### config.mk
export PLATFORM = asap7
export DESIGN_NAME = mcu_bus_arbiter
export DESIGN_NICKNAME = d
export VERILOG_FILES = /design/src/rtl/mcu_bus_arbiter.sv
export SDC_FILE = /design/constraint.sdc
export NUM_CORES = 1
export LEC_CHECK = 0
export CAP_MARGIN = 0
export CELL_PAD_IN_SITES_DETAIL_PLACEMENT = 0
export CELL_PAD_IN_SITES_GLOBAL_PLACEMENT = 1
export CORE_AREA = 1 1 10 10.2
export CORNER = BC
export DETAILED_ROUTE_END_ITERATION = 8
export DIE_AREA = 0 0 11 11.2
export DONT_BUFFER_PORTS = 1
export GPL_ROUTABILITY_DRIVEN = 0
export PLACE_DENSITY = 0.77
export SETUP_SLACK_MARGIN = 5.0
export SLEW_MARGIN = 10
export SYNTH_ARGS = -nofsm -noshare
export SYNTH_HDL_FRONTEND = slang
export SYNTH_SLANG_ARGS = --single-unit
### constraint.sdc
# times in ps, capacitances in fF
create_clock -name clock -period 490 [get_ports clock]
set_input_delay 147 -clock clock [delete_from_list [all_inputs] [get_ports clock]]
set_output_delay 147 -clock clock [all_outputs]
set_load 2 [all_outputs]
### src/rtl/mcu_bus_arbiter.sv
// Two-master round-robin arbiter for the MCU data bus.
// Responses are routed in order through a small master-ID FIFO.
module mcu_bus_arbiter #(
    parameter int ADDR_WIDTH      = 32,
    parameter int DATA_WIDTH      = 32,
    parameter int MAX_OUTSTANDING = 4,
    localparam int BW = DATA_WIDTH / 8,
    localparam int PW = $clog2(MAX_OUTSTANDING),
    localparam int CW = PW + 1
) (
    input  logic                  clock,
    input  logic                  reset_n,
    input  logic                  m0_req,
    input  logic [ADDR_WIDTH-1:0] m0_addr,
    input  logic                  m0_we,
    input  logic [BW-1:0]         m0_be,
    input  logic [DATA_WIDTH-1:0] m0_wdata,
    output logic                  m0_gnt,
    output logic                  m0_rvalid,
    output logic [DATA_WIDTH-1:0] m0_rdata,
    input  logic                  m1_req,
    input  logic [ADDR_WIDTH-1:0] m1_addr,
    input  logic                  m1_we,
    input  logic [BW-1:0]         m1_be,
    input  logic [DATA_WIDTH-1:0] m1_wdata,
    output logic                  m1_gnt,
    output logic                  m1_rvalid,
    output logic [DATA_WIDTH-1:0] m1_rdata,
    output logic                  s_req,
    output logic [ADDR_WIDTH-1:0] s_addr,
    output logic                  s_we,
    output logic [BW-1:0]         s_be,
    output logic [DATA_WIDTH-1:0] s_wdata,
    input  logic                  s_gnt,
    input  logic                  s_rvalid,
    input  logic [DATA_WIDTH-1:0] s_rdata,
    output logic [CW-1:0]         outstanding_cnt,
    output logic                  protocol_error
);

    localparam logic [CW-1:0] FULL_CNT = CW'(MAX_OUTSTANDING);

    logic                       prio_q, prio_d;
    logic [MAX_OUTSTANDING-1:0] ids_q, ids_d;
    logic [PW-1:0]              wr_q, wr_d;
    logic [PW-1:0]              rd_q, rd_d;
    logic [CW-1:0]              cnt_q, cnt_d;
    logic                       err_q, err_d;

    logic both, sel, full, empty, push, pop, head;

    assign both  = m0_req & m1_req;
    assign sel   = both ? prio_q : m1_req;
    assign full  = (cnt_q == FULL_CNT);
    assign empty = (cnt_q == '0);
    assign head  = ids_q[rd_q];

    // Handshake outputs are gated so nothing leaks out while in reset.
    assign s_req = reset_n & (m0_req | m1_req) & ~full;
    assign push  = s_req & s_gnt;
    assign pop   = reset_n & s_rvalid & ~empty;

    assign m0_gnt    = push & ~sel;
    assign m1_gnt    = push & sel;
    assign m0_rvalid = pop & ~head;
    assign m1_rvalid = pop & head;
    assign m0_rdata  = s_rdata;
    assign m1_rdata  = s_rdata;

    assign s_addr  = sel ? m1_addr  : m0_addr;
    assign s_we    = sel ? m1_we    : m0_we;
    assign s_be    = sel ? m1_be    : m0_be;
    assign s_wdata = sel ? m1_wdata : m0_wdata;

    assign outstanding_cnt = cnt_q;
    assign protocol_error  = err_q;

    always_comb begin
        prio_d = prio_q;
        ids_d  = ids_q;
        wr_d   = wr_q;
        rd_d   = rd_q;
        cnt_d  = cnt_q;
        err_d  = err_q | (s_rvalid & empty);
        if (push) begin
            ids_d[wr_q] = sel;
            wr_d        = wr_q + 1'b1;
            if (both) prio_d = ~sel;
        end
        if (pop) rd_d = rd_q + 1'b1;
        unique case ({push, pop})
            2'b10:   cnt_d = cnt_q + 1'b1;
            2'b01:   cnt_d = cnt_q - 1'b1;
            default: cnt_d = cnt_q;
        endcase
    end

    always_ff @(posedge clock or negedge reset_n) begin
        if (!reset_n) begin
            prio_q <= 1'b0;
            ids_q  <= '0;
            wr_q   <= '0;
            rd_q   <= '0;
            cnt_q  <= '0;
            err_q  <= 1'b0;
        end else begin
            prio_q <= prio_d;
            ids_q  <= ids_d;
            wr_q   <= wr_d;
            rd_q   <= rd_d;
            cnt_q  <= cnt_d;
            err_q  <= err_d;
        end
    end

endmodule

### Yosys cells after proc, flatten, opt, wreduce, memory -nomap -nowiden

Index checks and enable logic that the tools add are counted.
W data, S select, Z words.

* word-level logic and storage cells: 48
* register bits: 13

* bitwise logic cells: 17
* $add $sub $neg: 4
* mux-type cells: 11
* equality and inequality tests: 3
* reductions and logical operators: 4
* order comparisons: 3

Operator list (number)
* $mux W32: 2
* $and A1 B1 Y1: 11
* $lt A2 B3 Y1 const B: 2
* $pmux W3 S2: 1
* $add A2 B1 Y2 const B: 2
* $bwmux W4: 1
* $mux W1: 4
* $mux W4: 1
* $not A1 Y1: 4
* $add A3 B1 Y3 const B: 1
* $eq A3 B3 Y1 const B: 1
* $logic_not A3 Y1: 1
* $sub A3 B1 Y3 const B: 1
* $bmux W1 S2: 1
* $demux W1 S2: 1
* $eq A2 B1 Y1 const B: 1
* $eq A2 B2 Y1 const B: 1
* $ge A2 B1 Y1 const B: 1
* $or A1 B1 Y1: 2
* $reduce_and A2 Y1: 1
* $reduce_bool A2 Y1: 1
* $logic_and A1 B1 Y1: 1

### Logic depth before layout (Yosys ltp)

Gate-level depths: netlist (run 1).

* depth in word-level cells: 6
* mapped depth: 5

### Worst setup path before layout (run 1)

No wires, ideal clock.

* kind: input -> output
* start point: input m1_req
* end point: output s_addr[0]
* stages: 5
* arrival: 232.3 ps
* slack: 110.7 ps
* buffers on the path: 2
* cells stage by stage: INVx1 AO21x1 BUFx2 BUFx2 AO21x1

* longest elaborated chain between the ends: 3

Ends and longest elaborated chain
* from (decl): RTL line 21 `input logic m1_req,`
* $and A1 B1 Y1: RTL line 52 `assign both = m0_req & m1_req;`
* $mux W1 *: RTL line 53 `assign sel = both ? prio_q : m1_req;`
* $mux W32 *: RTL line 70 `assign s_addr = sel ? m1_addr : m0_addr;`
* to (decl): RTL line 30 `output logic [ADDR_WIDTH-1:0] s_addr,`

Mark *: on every way between the ends. The rest lies on a longest branch, timed or not.

### Worst setup path in the final report (run 1)

Ends and elaborated chain as after synthesis.

==> reports/results.ini, run 1 <==
[die]
rows=33
start_util=0.3651
boundaryPins=318
die_area_sq_um=123.2
fp.dieW_um=11
core_sq_um=79.87
die_h_um=11.20

[place]
dp.cells=297
port-buffer-count=0
dpl.hpwl_um=812.1

[timing]
rsz0062_at_grt=no
hold_violations=0
slew_headroom=0.7224
finalSetupViolCount=0
setup-tns-final_ps=0
finClkSkew_ps=2.126
max_freq_ghz=2.456
finalCriticalPeriod_ps=407.2
holdWs_ps=40.74
drv_slew=0
post-route-period-util=0.8311
worst_slew_pin_slew_ps=88.85

[clock_tree]
cts_buffers=3
cts_resized=0
cts_sinks=13
insertion_delay_ps=31
postCtsSetupRepairBufs=0
root_buffer=BUFx2
clk_transition_reported_paths_ps=17
hold_buffers=0
cts_tree=built
h-tree-depth=1
cts_buffer_depth=2

[global_route]
grt_max_degree=44
grt_pass1_vias=2271
grt_pass1_wl_um=1315
grt-ovfl-total=0
gr-usage-all-layers=0.08638

[power]
p_total_w=0.0003124
p_per_area_nw_per_um2=11890
cellLeakagePower_nw=15.75
irDropWorstVdd_uv=1846

[worst_setup_path]
crit_arrival_ps=260
critPathMaxFanout=43
start_kind=input port
crit_type=input port to primary output
worstPathRequired_ps=343
cp-end-kind=primary output

[routing]
wire_per_inst_um=3.106
ant_nets=0
wl_m4_um=258
wl_m3_um=312
firstDrtPassIters=4
drc_errors=0
wl_m2_um=232
vias=2336
routed_wl_um=935
vias_per_cell=7.761
dr.first_iter.drc_count=39

[yosys]
synth_top_area_frac=0.2220
yosysTopAreaCell=AO21x1
syn_avg_cell_area_sq_um=0.09851
ys_ff_latch=13
synth_comb_area_leader=simple AND/OR/NAND/NOR gates
synth_fa_ha_area_frac=0
synth.area.top_cells=AO21x1, AND2x2, BUFx2
syn-cell-area_sq_um=29.16
synth_xor_area_frac=0.03900
synth-seq-area-share=0.1690
synth_compound_area_frac=0.2830
yosysWarnings=1
synthSimpleGateAreaFrac=0.2875
syn_inst=296
ys_types=22

[run_status]
status=complete, no violations

[layout]
multi_input_area_sq_um=17.77
final.fill_count=405
finish.utilization=0.3290
final_cell_count_no_fill=301
layout-drive-gt1-share=0.4085
area_growth_pct=-9.900
antenna_cells=0
fin_nets=412
seq_area_sq_um=4.928

[min_path]
holdCritPathClass=register to register

[flow_run]
cap_violations=0

[power breakdown]
part           leakage [nW]  internal, W  switching (W)
Sequential             1.55    0.0000687      0.0000249
Clock                 0.174    0.0000109      0.0000134
Combinational          14.0    0.0000917       0.000103
Total                  15.7     0.000171       0.000141
[cells by family (layout without fill, tap and decap cells)]
family | Yosys count | after routing
AND/OR/NAND/NOR | 94 | 94
buffers and inverters | 91 | 18
AO/OA/AOI/OAI | 90 | 90
flip-flops | 13 | 13
XOR/XNOR | 7 | 7
other | 1 | 13
[Yosys cell counts]
cell / count
OR3x1: 4
AND3x1: 4
AO21x1: 74
NOR3x1: 1
XOR2x2: 1
OR5x1: 1
NAND2x1: 4
TIEHIx1: 1
AND4x1: 4
AND2x2: 73
INVx1: 10
XNOR2x1: 1
BUFx6f: 1
OA21x2: 4
OAI21x1: 3
AO21x2: 2
AOI21x1: 4
NOR2x1: 3
XNOR2x2: 5
DFFASRHQNx1: 13
BUFx2: 80
OA211x2: 3
[cell type report]
cell class                      count  area share
Inverter                           10     0.01665
Timing Repair Buffer                4     0.01332
Multi-Input combinational cell    191      0.6765
Sequential cell                    13      0.1876
Tie cell                           13     0.02164
Clock buffer                        4     0.01110
Tap cell                           66     0.07325
[cell usage in the layout, fill, tap and decap left out]
master | Yosys | routed
AND2x2 | 73 | 73
AND3x1 | 4 | 4
AND4x1 | 4 | 4
AO21x1 | 74 | 74
AO21x2 | 2 | 2
AOI21x1 | 4 | 4
BUFx2 | 80 | 4
BUFx3 | 0 | 4
DFFASRHQNx1 | 13 | 13
INVx1 | 10 | 10
NAND2x1 | 4 | 4
NOR2x1 | 3 | 3
NOR3x1 | 1 | 1
OA211x2 | 3 | 3
OA21x2 | 4 | 4
OAI21x1 | 3 | 3
OR3x1 | 4 | 4
OR5x1 | 1 | 1
TIEHIx1 | 1 | 13
XNOR2x1 | 1 | 1
XNOR2x2 | 5 | 5
XOR2x2 | 1 | 1
[final timing paths]
check / endpoint / cells past startpoint / slack, ps / startpoint
worst max-delay path: s_addr[0] / 5 / 83 / m1_req
worst min-delay path: ids_q[1] / 1 / 41 / ids_q[1]
worst max register to register: outstanding_cnt[0] / 4 / 315 / outstanding_cnt[1]
worst min register to register: ids_q[1] / 1 / 41 / ids_q[1]
max in group asynchronous: protocol_error / 0 / 383 / reset_n
min in group asynchronous: outstanding_cnt[2] / 0 / 95 / reset_n
[routing by layer]
metal,GRT usage,share of wire,vias to the layer above
M1,-,-,772
M2,0.1344,0.25,1031
M3,0.1242,0.33,320
M4,0.1117,0.28,181
M5,0.06353,0.13,32
M6,0.01190,0.013,0
M7,0,0,-
[sequential cells by signal, indices dropped and copies added (netlist names)]
signal / cells
rd_q: 2
outstanding_cnt: 3
prio_q: 1
protocol_error: 1
ids_q: 4
wr_q: 2
[critical path, cell delays in order]
cell and delay, ps:
INVx1 7, AOI21x1 9, BUFx3 28, AND2x2 29, AO21x1 20
[through the flow]
| step | instance area (sq um) | worst slack [ps] |
|---|---|---|
| 2_1_floorplan | 29.68 | 110.7 |
| 3_3_place_gp | 25.98 | 91.86 |
| 3_5_place_dp | 25.98 | 88.89 |
| 4_1_cts | 26.27 | 88.59 |
| 5_1_grt | 26.27 | 82.96 |
| 6_report | 26.27 | 82.78 |
Power figures use the tool's default switching activity.
==> run 2, diff against run 1 <==
--- a/config.mk
+++ b/config.mk
@@ -5,16 +5,17 @@
 export SDC_FILE = /design/constraint.sdc
 export NUM_CORES = 1
 export LEC_CHECK = 0
+export ABC_AREA = 1
 export CAP_MARGIN = 0
 export CELL_PAD_IN_SITES_DETAIL_PLACEMENT = 0
 export CELL_PAD_IN_SITES_GLOBAL_PLACEMENT = 1
-export CORE_AREA = 1 1 10 10.2
+export CORE_MARGIN = 1
+export CORE_UTILIZATION = 36
 export CORNER = BC
 export DETAILED_ROUTE_END_ITERATION = 8
-export DIE_AREA = 0 0 11 11.2
 export DONT_BUFFER_PORTS = 1
 export GPL_ROUTABILITY_DRIVEN = 0
-export PLACE_DENSITY = 0.77
+export PLACE_DENSITY = 0.78
 export SETUP_SLACK_MARGIN = 5.0
 export SLEW_MARGIN = 10
 export SYNTH_ARGS = -nofsm -noshare
==> constraint.sdc (replaced) <==
# times in ps, capacitances in fF
create_clock -name clock -period 360 [get_ports clock]
set_input_delay 108 -clock clock [delete_from_list [all_inputs] [get_ports clock]]
set_output_delay 108 -clock clock [all_outputs]
set_load 2 [all_outputs]
==> run 2 against run 1 <==
Net effect:
- sequential cell count did not move
- clock-buffer cell count did not move
- synthesized cell count rose by 2.7%
- critical path type unchanged
- critical path depth did not move
- total power rose by 44%
- largest power group unchanged
- first-iteration DRC count rose by 56%
==> reports/results.ini, run 2 <==
[timing]
slew_headroom=0.7210  ; -0.001370
fin_ws_ps=20.13  ; -62.65 ps
max_freq_ghz=2.942
drv_slew=0  ; unchanged
worst_slew_pin_slew_ps=89.28  ; +0.4383 ps
holdWs_ps=37.82  ; -2.926 ps
finalSetupViolCount=0  ; unchanged
finClkSkew_ps=1.682  ; -0.4438 ps
hold_violations=0  ; unchanged
setup-tns-final_ps=0  ; unchanged
finalCriticalPeriod_ps=339.9
rsz0062_at_grt=no
post-route-period-util=0.9441

[yosys]
ys_ff_latch=13  ; unchanged
yosysTopAreaCell=AO21x1
syn_inst=304  ; +2.7%
syn-cell-area_sq_um=30.14  ; +3.4%
yosys_most_used_dff=DFFASRHQNx1
synthArstFlopShare=1.000  ; unchanged
yosysWarnings=1  ; unchanged
synth.area.top_cells=AO21x1, AND2x2, BUFx2
synth_top_area_frac=0.2177  ; -0.004293
synth-seq-area-share=0.1635  ; -0.005478
synthTopCellsByCount=BUFx2, AO21x1, AND2x2
syn_avg_cell_area_sq_um=0.09913  ; +0.63%
yosysMostFrequentCell=BUFx2
ys_types=21  ; -4.5%

[die]
die_area_sq_um=124.3  ; +0.89%
core_sq_um=80.83  ; +1.2%
die_h_um=11.15  ; -0.46%
rows=33  ; unchanged
fp.dieW_um=11.15  ; +1.4%
start_util=0.3728  ; +0.007737
boundaryPins=318  ; unchanged

[place]
port-buffer-count=0  ; unchanged
dp_worst_setup_slack_ps=26.67  ; -62.22 ps
dpl.hpwl_um=744.5  ; -8.3%
placed_cell_area_sq_um=27.24  ; +4.8%

[clock_tree]
cts_buffers=3  ; unchanged
cts_sinks=13  ; unchanged
h-tree-depth=1  ; unchanged
hold_buffers=0  ; unchanged
clk_transition_reported_paths_ps=17  ; about the same
postCtsSetupRepairBufs=0  ; unchanged
cts_tree=built
root_buffer=BUFx2
insertion_delay_ps=30  ; about the same
cts_buffer_depth=2  ; unchanged
cts_resized=0  ; unchanged

[global_route]
grt_max_degree=54  ; +23%
grt_pass1_wl_um=1198  ; -8.9%
gr-usage-all-layers=0.07540  ; -0.01097
grt-ovfl-total=0  ; unchanged
grt_pass1_vias=2278  ; +0.31%

[worst_setup_path]
worstPathRequired_ps=252  ; -91 ps
crit_type=input port to primary output
cp-end-kind=primary output
critPathMaxFanout=53  ; +23%
start_kind=input port
crit_arrival_ps=232  ; -28 ps

[routing]
dr.first_iter.drc_count=61  ; +56%
vias=2193  ; -6.1%
wire_per_inst_um=2.698  ; -13%
wl_m2_um=235  ; +1.3%
firstDrtPassIters=2  ; -2
wl_m4_um=209  ; -19%
drc_errors=0  ; unchanged
vias_per_cell=7.051  ; -9.1%
routed_wl_um=839  ; -10%
ant_nets=0  ; unchanged
wl_m3_um=271  ; -13%

[layout]
final.fill_count=373  ; -7.9%
stdcell_area_sq_um=27.53  ; +4.8%
final_common_cell=AO21x1
fin_nets=422  ; +2.4%
layout_common_cells=AO21x1, AND2x2, DFFASRHQNx1, TIEHIx1, INVx1
layout-drive-gt1-share=0.3837  ; -0.02484
regMostFlops=ids_q
antenna_cells=0  ; unchanged
area_growth_pct=-8.660
largest_reg_flops=4  ; unchanged

[power]
cellLeakagePower_nw=16.63  ; +5.6%
p_total_w=0.0004484  ; +44%
p_per_area_nw_per_um2=16290  ; +37%
irDropWorstVdd_uv=2915  ; +58%

[run_status]
status=complete, no violations

[min_path]
holdCritPathClass=register to register

[flow_run]
cap_violations=0  ; unchanged

[run 2: changes by cell type after synthesis, sizes merged, moves of 4 or more]
| cell | change |
|---|---|
| XOR2 | +4 |
| OAI21 | +5 |
| AND4 | -4 |
| NAND2 | +8 |
| OA21 | -4 |
| INV | +5 |
| OR3 | -4 |
| NOR2 | +9 |
| XNOR2 | -5 |
[run 2: area by class of cell]
type,instances,area (sq um),share of cell area
multi-input combinational,196,18.63,0.6769
sequential,13,4.928,0.1790
tap,66,1.925,0.06992
inverter,15,0.7144,0.02595
tie,13,0.5686,0.02066
timing repair buffer,4,0.4666,0.01695
clock buffer,4,0.2916,0.01059
[run 2: metrics by stage]
step,std cells,util
5_1_grt,311,0.3405
4_1_cts,311,0.3405
2_1_floorplan,316,-
3_5_place_dp,307,0.3369
6_report,311,0.3405
3_3_place_gp,307,0.3369
[run 2: power by group]
part | total, W | switching [W] | internal [W]
Combinational | 0.000292 | 0.000162 | 0.000130
Sequential | 0.000124 | 0.0000311 | 0.0000931
Clock | 0.0000326 | 0.0000178 | 0.0000148
[run 2: worst paths after layout]
path                                     from                 end  slack (ps)  cells after the start
setup / recovery                       m1_req         s_wdata[25]          20                      5
hold / removal                       ids_q[2]            ids_q[2]          38                      1
setup reg to reg           outstanding_cnt[0]  outstanding_cnt[1]         160                      7
hold reg to reg                      ids_q[2]            ids_q[2]          38                      1
max in group asynchronous             reset_n             rd_q[1]         291                      0
min in group asynchronous             reset_n  outstanding_cnt[2]          57                      0
[run 2: critical path, stage by stage]
cell    delay (ps)
INVx1            3
AO21x1          31
INVx2           13
BUFx6f          20
AO21x1          28
[run 2: kinds of logic after synthesis]
family,count (synthesis),synth area share
other,1,0.001451
AO/OA/AOI/OAI,86,0.2603
buffers and inverters,94,0.2167
flip-flops,13,0.1635
AND/OR/NAND/NOR,104,0.3256
XOR/XNOR,6,0.03241
[run 2: per-layer routing]
layer  track usage  share of wire
M2          0.1281           0.28
M5         0.04783           0.14
M3          0.1192           0.32
M6        0.006792         0.0072
M7               0              0
M4         0.08099           0.25
==> run 3, diff against run 2 <==
--- a/config.mk
+++ b/config.mk
@@ -15,6 +15,7 @@
 export DETAILED_ROUTE_END_ITERATION = 8
 export DONT_BUFFER_PORTS = 1
 export GPL_ROUTABILITY_DRIVEN = 0
+export MAX_ROUTING_LAYER = M5
 export PLACE_DENSITY = 0.78
 export SETUP_SLACK_MARGIN = 5.0
 export SLEW_MARGIN = 10
==> run 3 against run 2 <==
Net effect:
- final cell count stayed put
- non-clock buffer count stayed put
- maximum frequency is 0.43% higher
- hold slack better by 0.14 ps
- clock-buffer cell count stayed put
- die area stayed put
- via count is 1.3% higher
- critical path depth stayed put
- utilization stayed put
- clock power hardly changed
- largest power group unchanged
==> reports/results.ini, run 3 (same netlist as run 2, synthesis figures left out) <==
[layout]
final.fill_count=387  ; +3.8%
layout_common_cells=AO21x1, AND2x2, DFFASRHQNx1, TIEHIx1, INVx1
fin_nets=422  ; unchanged
final_common_cell=AO21x1
area_growth_pct=-8.660  ; unchanged
largest_reg_flops=4  ; unchanged
antenna_cells=0  ; unchanged
layout-drive-gt1-share=0.3837  ; unchanged
stdcell_area_sq_um=27.53  ; unchanged
regMostFlops=ids_q

[die]
die_area_sq_um=124.3  ; unchanged
fp.dieW_um=11.15  ; unchanged
start_util=0.3728  ; unchanged
core_sq_um=80.83  ; unchanged
boundaryPins=318  ; unchanged
die_h_um=11.15  ; unchanged
rows=33  ; unchanged

[run_status]
status=complete, no violations

[place]
dpl.hpwl_um=745.5  ; +0.13%
placed_cell_area_sq_um=27.24  ; unchanged
port-buffer-count=0  ; unchanged

[clock_tree]
postCtsSetupRepairBufs=0  ; unchanged
h-tree-depth=1  ; unchanged
cts_resized=0  ; unchanged
cts_sinks=13  ; unchanged
cts_tree=built
clk_transition_reported_paths_ps=17  ; about the same
root_buffer=BUFx2
cts_buffers=3  ; unchanged
insertion_delay_ps=30  ; about the same
hold_buffers=0  ; unchanged
cts_buffer_depth=2  ; unchanged

[worst_setup_path]
rr_worst_depth=7  ; unchanged
worstPathRequired_ps=252  ; about the same
crit_arrival_ps=230  ; about the same
cp_slowest_stage_delay_ps=31  ; about the same
path_cells=INVx1, AO21x1, BUFx6f, AND2x2, AO21x1
r2r_setup_slack_ps=159  ; about the same
start_kind=input port
crit_path_frequent_cell=AO21x1
critPathSlowestCell=AO21x1
crit_family=compound AO/OA/AOI/OAI gates
cp-end-kind=primary output
reg2reg_from=outstanding_cnt[0]
timing.rr.end=outstanding_cnt[1]
crit_type=input port to primary output
worst-path-buf-inv=2  ; -1
critPathMaxFanout=41  ; -23%

[timing]
finalCriticalPeriod_ps=338.4  ; -1.462 ps
worst_slew_pin_slew_ps=82.31  ; -6.971 ps
finClkSkew_ps=1.657  ; -0.02573 ps
slew_headroom=0.7428  ; +0.02178
max_freq_ghz=2.955  ; +0.43%
post-route-period-util=0.9400  ; -0.004061
setup-tns-final_ps=0  ; unchanged
drv_slew=0  ; unchanged
finalSetupViolCount=0  ; unchanged
rsz0062_at_grt=no
hold_violations=0  ; unchanged

[flow_run]
cap_violations=0  ; unchanged

[routing]
dr.first_iter.drc_count=50  ; -18%
vias_per_cell=7.141  ; +1.3%
firstDrtPassIters=4  ; +2
ant_nets=0  ; unchanged
routed_wl_um=841  ; +0.24%
vias=2221  ; +1.3%
drc_errors=0  ; unchanged
wire_per_inst_um=2.704  ; +0.24%

[min_path]
hold_path_depth=1  ; unchanged
hold-path-endpoint=ids_q[2]
min_from=ids_q[2]
holdCritPathClass=register to register

[global_route]
grt_max_degree=54  ; unchanged
grt_pass1_wl_um=1190  ; -0.67%
gr-usage-all-layers=0.09810  ; +0.02269
grt-ovfl-total=0  ; unchanged
grt_pass1_vias=2282  ; +0.18%

[power]
irDropWorstVdd_uv=2534  ; -13%
p_per_area_nw_per_um2=16260  ; -0.21%
cellLeakagePower_nw=16.63  ; unchanged

==> run 3: cell counts in the layout (fill, tap and decap cells not counted) <==
Identical to the previous run, type by type.
==> run 3: worst max path at each step <==
| stage | depth (start not counted) | to | slack [ps] | start |
|---|---|---|---|---|
| 3_3_place_gp | 5 | s_wdata[25] | 29 | m1_req |
| 3_5_place_dp | 5 | s_addr[7] | 27 | m1_req |
| 6_report | 5 | s_addr[27] | 22 | m1_req |
| 4_1_cts | 5 | s_addr[7] | 27 | m1_req |
| 5_1_grt | 5 | s_wdata[25] | 18 | m1_req |
| 2_1_floorplan | 6 | s_addr[0] | 42 | m1_req |
==> run 3: power breakdown <==
| group | switching [W] | internal [W] | leakage, nW |
|---|---|---|---|
| Sequential | 0.0000314 | 0.0000931 | 1.54 |
| Combinational | 0.000161 | 0.000130 | 14.9 |
| Clock | 0.0000175 | 0.0000148 | 0.174 |
| Total | 0.000210 | 0.000238 | 16.6 |
==> run 3: layout make-up <==
cell class | instances | area [sq um] | share of cell area
inverter | 15 | 0.7144 | 0.02595
multi-input combinational | 196 | 18.63 | 0.6769
clock buffer | 4 | 0.2916 | 0.01059
tap | 66 | 1.925 | 0.06992
tie | 13 | 0.5686 | 0.02066
sequential | 13 | 4.928 | 0.1790
timing repair buffer | 4 | 0.4666 | 0.01695
==> run 3: layer usage <==
metal	global-route usage	wire length [um]
M7	-	0
M6	-	0
M5	0.04647	112
M4	0.07479	208
M3	0.1220	278
M2	0.1358	240
==> run 3: worst register-to-register path: cells and delay by family (launching register included) <==
family,cells,stage delay [ps]
and+or+nand+nor,4,66
buffers and inverters,1,14
DFF,1,59
AOI/OAI and AO/OA,2,49
==> run 3: metrics by stage <==
step	total power [W]	std cells	util	hold WS (ps)	setup slack (ps)
finish	0.0004475	311	0.3405	37.96	21.59
CTS	0.0004519	311	0.3405	38.36	27.03
global placement	0.0004167	307	0.3369	38.11	29.01
detailed placement	0.0004199	307	0.3369	38.29	26.89
global route	0.0004674	311	0.3405	38.82	17.69
floorplan	0.0004237	316	-	36.23	41.76
